### src/rtl/change_dispenser.sv
// Coin payout engine: pays a requested amount greedily from the 50c/20c/10c tubes,
// one eject pulse at a time, and reports any shortfall.
`timescale 1ns/1ps
module change_dispenser #(
    parameter int AMT_W    = 8,
    parameter int CNT_W    = 8,
    parameter int INIT_N10 = 4,
    parameter int INIT_N20 = 4,
    parameter int INIT_N50 = 4,
    parameter int EJECT_GAP = 2
) (
    input  logic             clk,
    input  logic             reset,
    input  logic             req_valid,
    output logic             req_ready,
    input  logic [AMT_W-1:0] req_amount,
    input  logic             refill,
    input  logic [CNT_W-1:0] refill_n10,
    input  logic [CNT_W-1:0] refill_n20,
    input  logic [CNT_W-1:0] refill_n50,
    output logic             coin_eject,
    output logic [1:0]       coin_code,
    output logic             done,
    output logic             short,
    output logic [AMT_W-1:0] remaining,
    output logic [CNT_W-1:0] n10,
    output logic [CNT_W-1:0] n20,
    output logic [CNT_W-1:0] n50
);
    typedef enum logic [2:0] {S_IDLE, S_SELECT, S_EJECT, S_GAP, S_DONE} state_t;

    localparam int GW = (EJECT_GAP > 1) ? $clog2(EJECT_GAP) : 1;
    localparam logic [1:0]       C10 = 2'b00;
    localparam logic [1:0]       C20 = 2'b01;
    localparam logic [1:0]       C50 = 2'b10;
    localparam logic [AMT_W-1:0] V1  = AMT_W'(1);
    localparam logic [AMT_W-1:0] V2  = AMT_W'(2);
    localparam logic [AMT_W-1:0] V5  = AMT_W'(5);
    localparam logic [AMT_W-1:0] V0  = '0;
    localparam logic [CNT_W-1:0] C_ONE  = CNT_W'(1);
    localparam logic [CNT_W-1:0] C_ZERO = '0;

    state_t           r_state;
    logic [AMT_W-1:0] r_balance;
    logic [GW-1:0]    r_gap;
    logic [1:0]       r_code;
    logic             r_eject;
    logic             r_done;
    logic             r_short;
    logic [AMT_W-1:0] r_rem;
    logic [CNT_W-1:0] r_n10, r_n20, r_n50;

    logic             w_sel_any;
    logic [1:0]       w_sel_code;
    logic [AMT_W-1:0] w_code_val;

    // Greedy pick; a tube is only eligible when non-empty, so counts never underflow.
    always_comb begin
        w_sel_any  = 1'b1;
        w_sel_code = C10;
        if (r_balance >= V5 && r_n50 != C_ZERO)
            w_sel_code = C50;
        else if (r_balance >= V2 && r_n20 != C_ZERO)
            w_sel_code = C20;
        else if (r_balance >= V1 && r_n10 != C_ZERO)
            w_sel_code = C10;
        else
            w_sel_any = 1'b0;
    end

    always_comb begin
        case (r_code)
            C50:     w_code_val = V5;
            C20:     w_code_val = V2;
            default: w_code_val = V1;
        endcase
    end

    always_ff @(posedge clk or posedge reset) begin
        if (reset) begin
            r_state   <= S_IDLE;
            r_balance <= '0;
            r_gap     <= '0;
            r_code    <= C10;
            r_eject   <= 1'b0;
            r_done    <= 1'b0;
            r_short   <= 1'b0;
            r_rem     <= '0;
            r_n10     <= CNT_W'(INIT_N10);
            r_n20     <= CNT_W'(INIT_N20);
            r_n50     <= CNT_W'(INIT_N50);
        end else begin
            r_eject <= 1'b0;
            r_done  <= 1'b0;
            case (r_state)
                S_IDLE: begin
                    if (refill) begin
                        r_n10 <= refill_n10;
                        r_n20 <= refill_n20;
                        r_n50 <= refill_n50;
                    end else if (req_valid) begin
                        r_balance <= req_amount;
                        r_short   <= 1'b0;
                        r_rem     <= '0;
                        if (req_amount == V0) begin
                            r_done  <= 1'b1;
                            r_state <= S_DONE;
                        end else begin
                            r_state <= S_SELECT;
                        end
                    end
                end
                S_SELECT: begin
                    if (w_sel_any) begin
                        r_code  <= w_sel_code;
                        r_eject <= 1'b1;
                        r_state <= S_EJECT;
                    end else begin
                        r_done  <= 1'b1;
                        r_rem   <= r_balance;
                        r_short <= (r_balance != V0);
                        r_state <= S_DONE;
                    end
                end
                S_EJECT: begin
                    case (r_code)
                        C50:     r_n50 <= r_n50 - C_ONE;
                        C20:     r_n20 <= r_n20 - C_ONE;
                        default: r_n10 <= r_n10 - C_ONE;
                    endcase
                    r_balance <= r_balance - w_code_val;
                    r_gap     <= GW'(EJECT_GAP - 1);
                    r_state   <= S_GAP;
                end
                S_GAP: begin
                    if (r_gap != '0) begin
                        r_gap <= r_gap - GW'(1);
                    end else if (r_balance != V0) begin
                        r_state <= S_SELECT;
                    end else begin
                        r_done  <= 1'b1;
                        r_rem   <= V0;
                        r_short <= 1'b0;
                        r_state <= S_DONE;
                    end
                end
                S_DONE:  r_state <= S_IDLE;
                default: r_state <= S_IDLE;
            endcase
        end
    end

    assign req_ready  = (r_state == S_IDLE) && !refill;
    assign coin_eject = r_eject;
    assign coin_code  = r_code;
    assign done       = r_done;
    assign short      = r_short;
    assign remaining  = r_rem;
    assign n10        = r_n10;
    assign n20        = r_n20;
    assign n50        = r_n50;
endmodule
### config.mk
export PLATFORM = asap7
export DESIGN_NAME = change_dispenser
export DESIGN_NICKNAME = d
export VERILOG_FILES = /design/src/rtl/change_dispenser.sv
export SDC_FILE = /design/constraint.sdc
export NUM_CORES = 1
export LEC_CHECK = 0
export ABC_CLOCK_PERIOD_IN_PS = 284
export BUFFER_PORTS_ARGS = -buffer_cell BUFx2_ASAP7_75t_R
export CAP_MARGIN = 30
export CORE_MARGIN = 0.5
export CORE_UTILIZATION = 27
export CORNER = BC
export DETAILED_ROUTE_END_ITERATION = 8
export SYNTH_ARGS = -nofsm -noshare
export SYNTH_HDL_FRONTEND = slang
export SYNTH_SLANG_ARGS = --single-unit
### constraint.sdc
# times in ps, capacitances in fF
create_clock -name clk -period 284 [get_ports clk]
set_input_delay 0 -clock clk [delete_from_list [all_inputs] [get_ports clk]]
set_output_delay 0 -clock clk [all_outputs]
set_load 2 [all_outputs]
==> results of run 1 <==
[how the worst min path moves through the flow]
stage | depth (start not counted) | startpoint | endpoint
final | 6 | refill_n10[4] | n10[4]
after global routing | 4 | refill_n50[0] | n50[0]
after CTS | 6 | refill_n10[4] | n10[4]
after detailed placement | 3 | refill_n10[4] | n10[4]
after global placement | 3 | refill_n10[4] | n10[4]
after floorplan | 2 | refill_n10[4] | n10[4]
[critical path: cells and delay by family (launching register included)]
kind / cells / cell delay, ps
and+or+nand+nor: 3 / 79
DFF: 1 / 61
buffers and inverters: 2 / 52
AOI/OAI and AO/OA: 1 / 13
[metrics by stage]
stage | util | hold slack, ps
after floorplan | - | 1.02
after global placement | 0.330 | 15.7
after detailed placement | 0.330 | 15.6
after CTS | 0.365 | 0.144
after global routing | 0.365 | 0.197
final | 0.365 | 2.31
[power by group through the flow]
stage	Sequential, uW	Clock (uW)	Combinational (uW)
finish	511	185	923
global route	520	195	971
floorplan	492	0	761
detailed placement	518	0	898
CTS	510	189	924
global placement	515	0	891
[cells in the mapped netlist]
library cell,count,share of area
INVx1,55,0.052
OA22x2,3,0.0095
BUFx3,5,0.0095
AO21x1,36,0.069
NAND3x1,2,0.0070
AND3x1,21,0.040
AOI21x1,8,0.020
AND4x1,12,0.027
AO22x1,21,0.060
AO221x1,3,0.0095
AOI22x1,3,0.0095
AO32x1,13,0.033
OAI21x1,13,0.033
DFFASRHQNx1,49,0.40
TIEHIx1,1,0.00095
OR3x1,16,0.031
AOI211x1,1,0.0038
NOR2x1,6,0.011
XOR2x2,1,0.0035
OR2x2,3,0.0057
FAx1,1,0.0045
OAI22x1,2,0.0064
AND2x2,12,0.023
NAND2x1,13,0.025
INVx2,2,0.0025
OR4x1,3,0.0067
AND5x1,1,0.0025
AO21x2,1,0.0022
OA21x2,14,0.031
AO211x2,1,0.0051
OA211x2,7,0.018
OR5x1,1,0.0025
XNOR2x2,1,0.0035
AND4x2,2,0.0051
AOI221x1,1,0.0045
BUFx2,11,0.017
[registers in the layout, indices dropped and copies added (netlist names)]
signal	cells
coin_code	2
coin_eject	1
done	1
n10	8
n20	8
n50	8
r_balance	8
r_gap	1
r_state	3
remaining	8
short	1
[cell families after synthesis]
group           synth area share
fa+ha+maj                0.00445
simple gates               0.186
buf+inv                   0.0820
other cells             0.000954
flops                      0.405
compound gates             0.315
xor+xnor                 0.00699
[timing repair]
action,4_1_cts,5_1_grt
hold buffers,67,0
hold endpoints to repair,45,0
gates resized for setup,0,0
setup buffers,0,0
[final cells by class]
class                      count  area [um^2]
clock buffer                   8         1.09
fill                         876          107
inverter                      57         2.52
multi-input combinational    222         23.5
sequential                    49         18.6
tap                           96         2.80
tie                           49         2.14
timing repair buffer         146         10.7
[layer usage]
metal | track usage | part of all wire | up-vias
M1 | - | - | 1557
M6 | 0 | 0 | 0
M2 | 0.169 | 0.38 | 2302
M3 | 0.148 | 0.49 | 255
M5 | 0.0146 | 0.020 | 0
M7 | 0 | 0 | -
M4 | 0.0277 | 0.11 | 41
==> run metrics, run 1 <==
1st-pass router iterations 4; Critical R2R Capture n20[2]; Max Cap Viol 0; Critical Path Source r_state[0]; Hold Crit Class input pin to register; Clock power frac 0.114; n_diodes 0; overall power 1620 uW; port bufs 73; Avg Vias per Cell 6.63; Die Wd 14.0 um; die area 197 um^2; Yosys cell types 36; RSZ-0062 raised after global routing no; nets@finish 567; drt total wl 1.17 mm; most common cell after layout, fill and taps aside BUFx2; fin crit share 0.831; Slew headroom 0.720; CORE AREA 168 um^2; post-route setup TNS 0 ps; placed cell areas 55.4 um^2; routed wl M3 569 um; register bit count reported by yosys 49; Comb pwr share 0.570; DP HPWL 859 um; die height 14.0 um; outcome finished, final reports clean; commonest cells after routing, fill and taps aside BUFx2 (140), INVx1 (55), DFFASRHQNx1 (49), TIEHIx1 (49), AO21x1 (36); Remaining DRCs 0; root buffer cell BUFx4; initial DRC count 85; WL/cell 1.86 um; FMAX 4240 MHz; crit-path max cell delay 61 ps; kind of critical path register to register; Finished Layout Cells 627; P_leak 0.0287 uW; Skew-Pair Late Insertion Delay 45 ps; TritonCTS clock tree built; worst-case clock buffer depth 2; Avg Cell Area, Syn 0.133 um^2; mapped cell area 45.9 um^2; pre-CTS setup slack 53.8 ps; Worst EP arrival 268 ps; crit-path max FO 35; Setup violations, final 0; Final Slew Violations 0; pin count of the biggest net entering global routing 36; Setup crit end n20[2]; via count 4155; CTS buffer count 5; Overflow after GRT 0; Worst Path Required 316 ps; CTS sink count 49; area delta synth->final 33.8%; reg2reg path depth 6; internal power 898 uW; P_sw 722 uW; pwr/cell area 26400 mW/mm^2; sequential fraction of the synthesis area 0.405; Routed Antenna Nets 0; routability cong. 0.576; setup ws final 48.0 ps; I/O pins 74; worst r2r src r_state[0]; initial core utilization 0.273; Reg power frac 0.316; Peak VDD IR 4460 uV; FP Rows 48; first-pass GRT wire length 1.84 mm; worst slew pin tran 89.7 ps; H-tree Lvls 2; Total GRT Usage 0.0737; DRT M2 WL 447 um; Switching Share 0.446; critical path launch point type register; Fin. Hold Viols 0; post-route cell area 61.4 um^2; CP max-delay cell DFFASRHQNx1; Inst Count DP 552; CP endpoint kind register; Synth Instances 345; vias in the first global route 3825; CTS clk-pin slew, worst paths 21 ps; Worst Skew 3.39 ps; M4 WL 125 um; share of layout cells above drive strength 1 0.379; crit-path cells AND2x2 -> NAND2x1 -> BUFx3 -> AND3x1 -> BUFx2 -> AO221x1; R2R Setup Slk 48 ps; YS warnings 1; fin crit period 236 ps
No activity file was read; power rests on OpenSTA's default activity.
==> run 2, diff against run 1 <==
- ABC_CLOCK_PERIOD_IN_PS: 284 -> 220
- clock period: 284 -> 220 ps (I/O delays scaled with it)
==> run metrics, run 2 (synthesis results as in run 1) <==
post-route cell area 62.4 um^2 (+1.7%); Worst Path Required 251 ps (-66 ps); worst r2r src r_balance[6]; initial core utilization 0.273 (unchanged); CP Buf/Inv Count 0 (-2); vias in the first global route 3850 (+0.65%); CTS sink count 49 (unchanged); nets@finish 581 (+2.5%); via count 4247 (+2.2%); Setup violations, final 0 (unchanged); pin count of the biggest net entering global routing 27 (-25%); Final Slew Violations 0 (unchanged); die height 14.0 um (unchanged); Worst EP arrival 242 ps (-26 ps); worst-case clock buffer depth 2 (unchanged); Finished Layout Cells 639 (+1.9%); placed cell areas 56.6 um^2 (+2.2%); post-route setup TNS 0 ps (unchanged); share of layout cells above drive strength 1 0.392 (+0.0137); I/O pins 74 (unchanged); DP HPWL 876 um (+2.0%); Peak VDD IR 8150 uV (+83%); die area 197 um^2 (unchanged); root buffer cell BUFx4; CP max-delay cell DFFASRHQNx1; crit-path max cell delay 55 ps (-6 ps); setup ws final 8.50 ps (-39.5 ps); crit-path max FO 9 (-74%); Hold Crit Start refill_n50[0]; fin crit period 212 ps (-24.5 ps); H-tree Lvls 2 (unchanged); fin crit share 0.961 (+0.130); area delta synth->final 36.0%; kind of critical path register to register; CP endpoint kind register; pre-CTS setup slack 16.5 ps (-37.3 ps); TritonCTS clock tree built; Die Wd 14.0 um (unchanged); WL/cell 1.86 um (-0.19%); most common cell after layout, fill and taps aside BUFx2; Fin. Hold Viols 0 (unchanged); RSZ-0062 raised after global routing no; n_diodes 0 (unchanged); Critical Path Source r_balance[6]; initial DRC count 36 (-58%); CTS clk-pin slew, worst paths 20 ps (about the same); drt total wl 1.19 mm (+1.7%); crit-path cells AND4x2 -> NAND2x1 -> AO221x1 -> AO211x2 -> AO32x1; P_leak 0.0298 uW (+3.9%); Avg Vias per Cell 6.65 (+0.29%); Worst Skew 3.12 ps (-0.279 ps); FP Rows 48 (unchanged); pwr/cell area 33900 mW/mm^2 (+28%); commonest cells after routing, fill and taps aside BUFx2 (137), INVx1 (55), DFFASRHQNx1 (49), TIEHIx1 (49), AO21x1 (36); outcome finished, final reports clean; Remaining DRCs 0 (unchanged); 1st-pass router iterations 4 (unchanged); Hold Slack 3.20 ps (+0.890 ps); Inst Count DP 565 (+2.4%); Skew-Pair Late Insertion Delay 44 ps (about the same); first-pass GRT wire length 1.88 mm (+1.7%); CORE AREA 168 um^2 (unchanged); Routed Antenna Nets 0 (unchanged); port bufs 73 (unchanged); Hold Crit Class input pin to register; critical path launch point type register; Slew headroom 0.584 (-0.136); routability cong. 0.553 (-4.0%); Total GRT Usage 0.0752 (+0.00149); critical path's top delay family compound AO/OA/AOI/OAI gates; Max Cap Viol 0 (unchanged); CTS buffer count 5 (unchanged); FMAX 4730 MHz (+12%); Overflow after GRT 0 (unchanged); worst slew pin tran 133 ps (+43.4 ps)
## run 2: timing repair
action	4_1_cts	5_1_grt
endpoints found under the hold margin	48	0
endpoints found under the setup margin	0	3
hold buffers	64	0
setup buffers	0	4
gates resized for setup	0	0
## run 2: worst reg2reg max path, stage delays in order, from the launching register on
cell,delay [ps]
DFFASRHQNx1,55
AND4x2,28
NAND2x1,29
AO221x1,30
AO211x2,31
AO32x1,25
## run 2: where the power goes
| part | leakage, uW | switching [uW] | internal (uW) |
|---|---|---|---|
| Combinational | 0.0237 | 699 | 602 |
| Clock | 0.000609 | 104 | 85.6 |
| Sequential | 0.00554 | 138 | 487 |
| Total | 0.0298 | 941 | 1170 |
## run 2: cell type report
type,instances,area [um^2]
clock buffers,6,0.744
tie cells,49,2.14
flip-flops and latches,49,18.6
multi-input cells,222,23.5
repair buffers,160,12.1
well taps,96,2.80
inverters,57,2.52
fillers,885,106
## run 2: final timing paths
check	end	slack [ps]	cells after the start
max	remaining[5]	8	5
min reg2reg	remaining[6]	47	2
max reg2reg	remaining[5]	8	5
min	n50[0]	3	4
max in group asynchronous	remaining[0]	142	5
min in group asynchronous	n20[6]	8	4
## run 2: per-stage QoR
step | power, uW | utilization
2_1_floorplan | 1620 | -
3_3_place_gp | 1880 | 0.337
3_5_place_dp | 1890 | 0.337
4_1_cts | 2110 | 0.369
5_1_grt | 2200 | 0.371
6_report | 2120 | 0.371
## run 2: metal layers
metal / GRT usage / vias up / wire [um]
M1: - / 1583 / -
M2: 0.182 / 2374 / 472
M3: 0.146 / 246 / 569
M4: 0.0238 / 44 / 118
M5: 0.0150 / 0 / 26
M6: 0 / 0 / 0
M7: 0 / - / 0
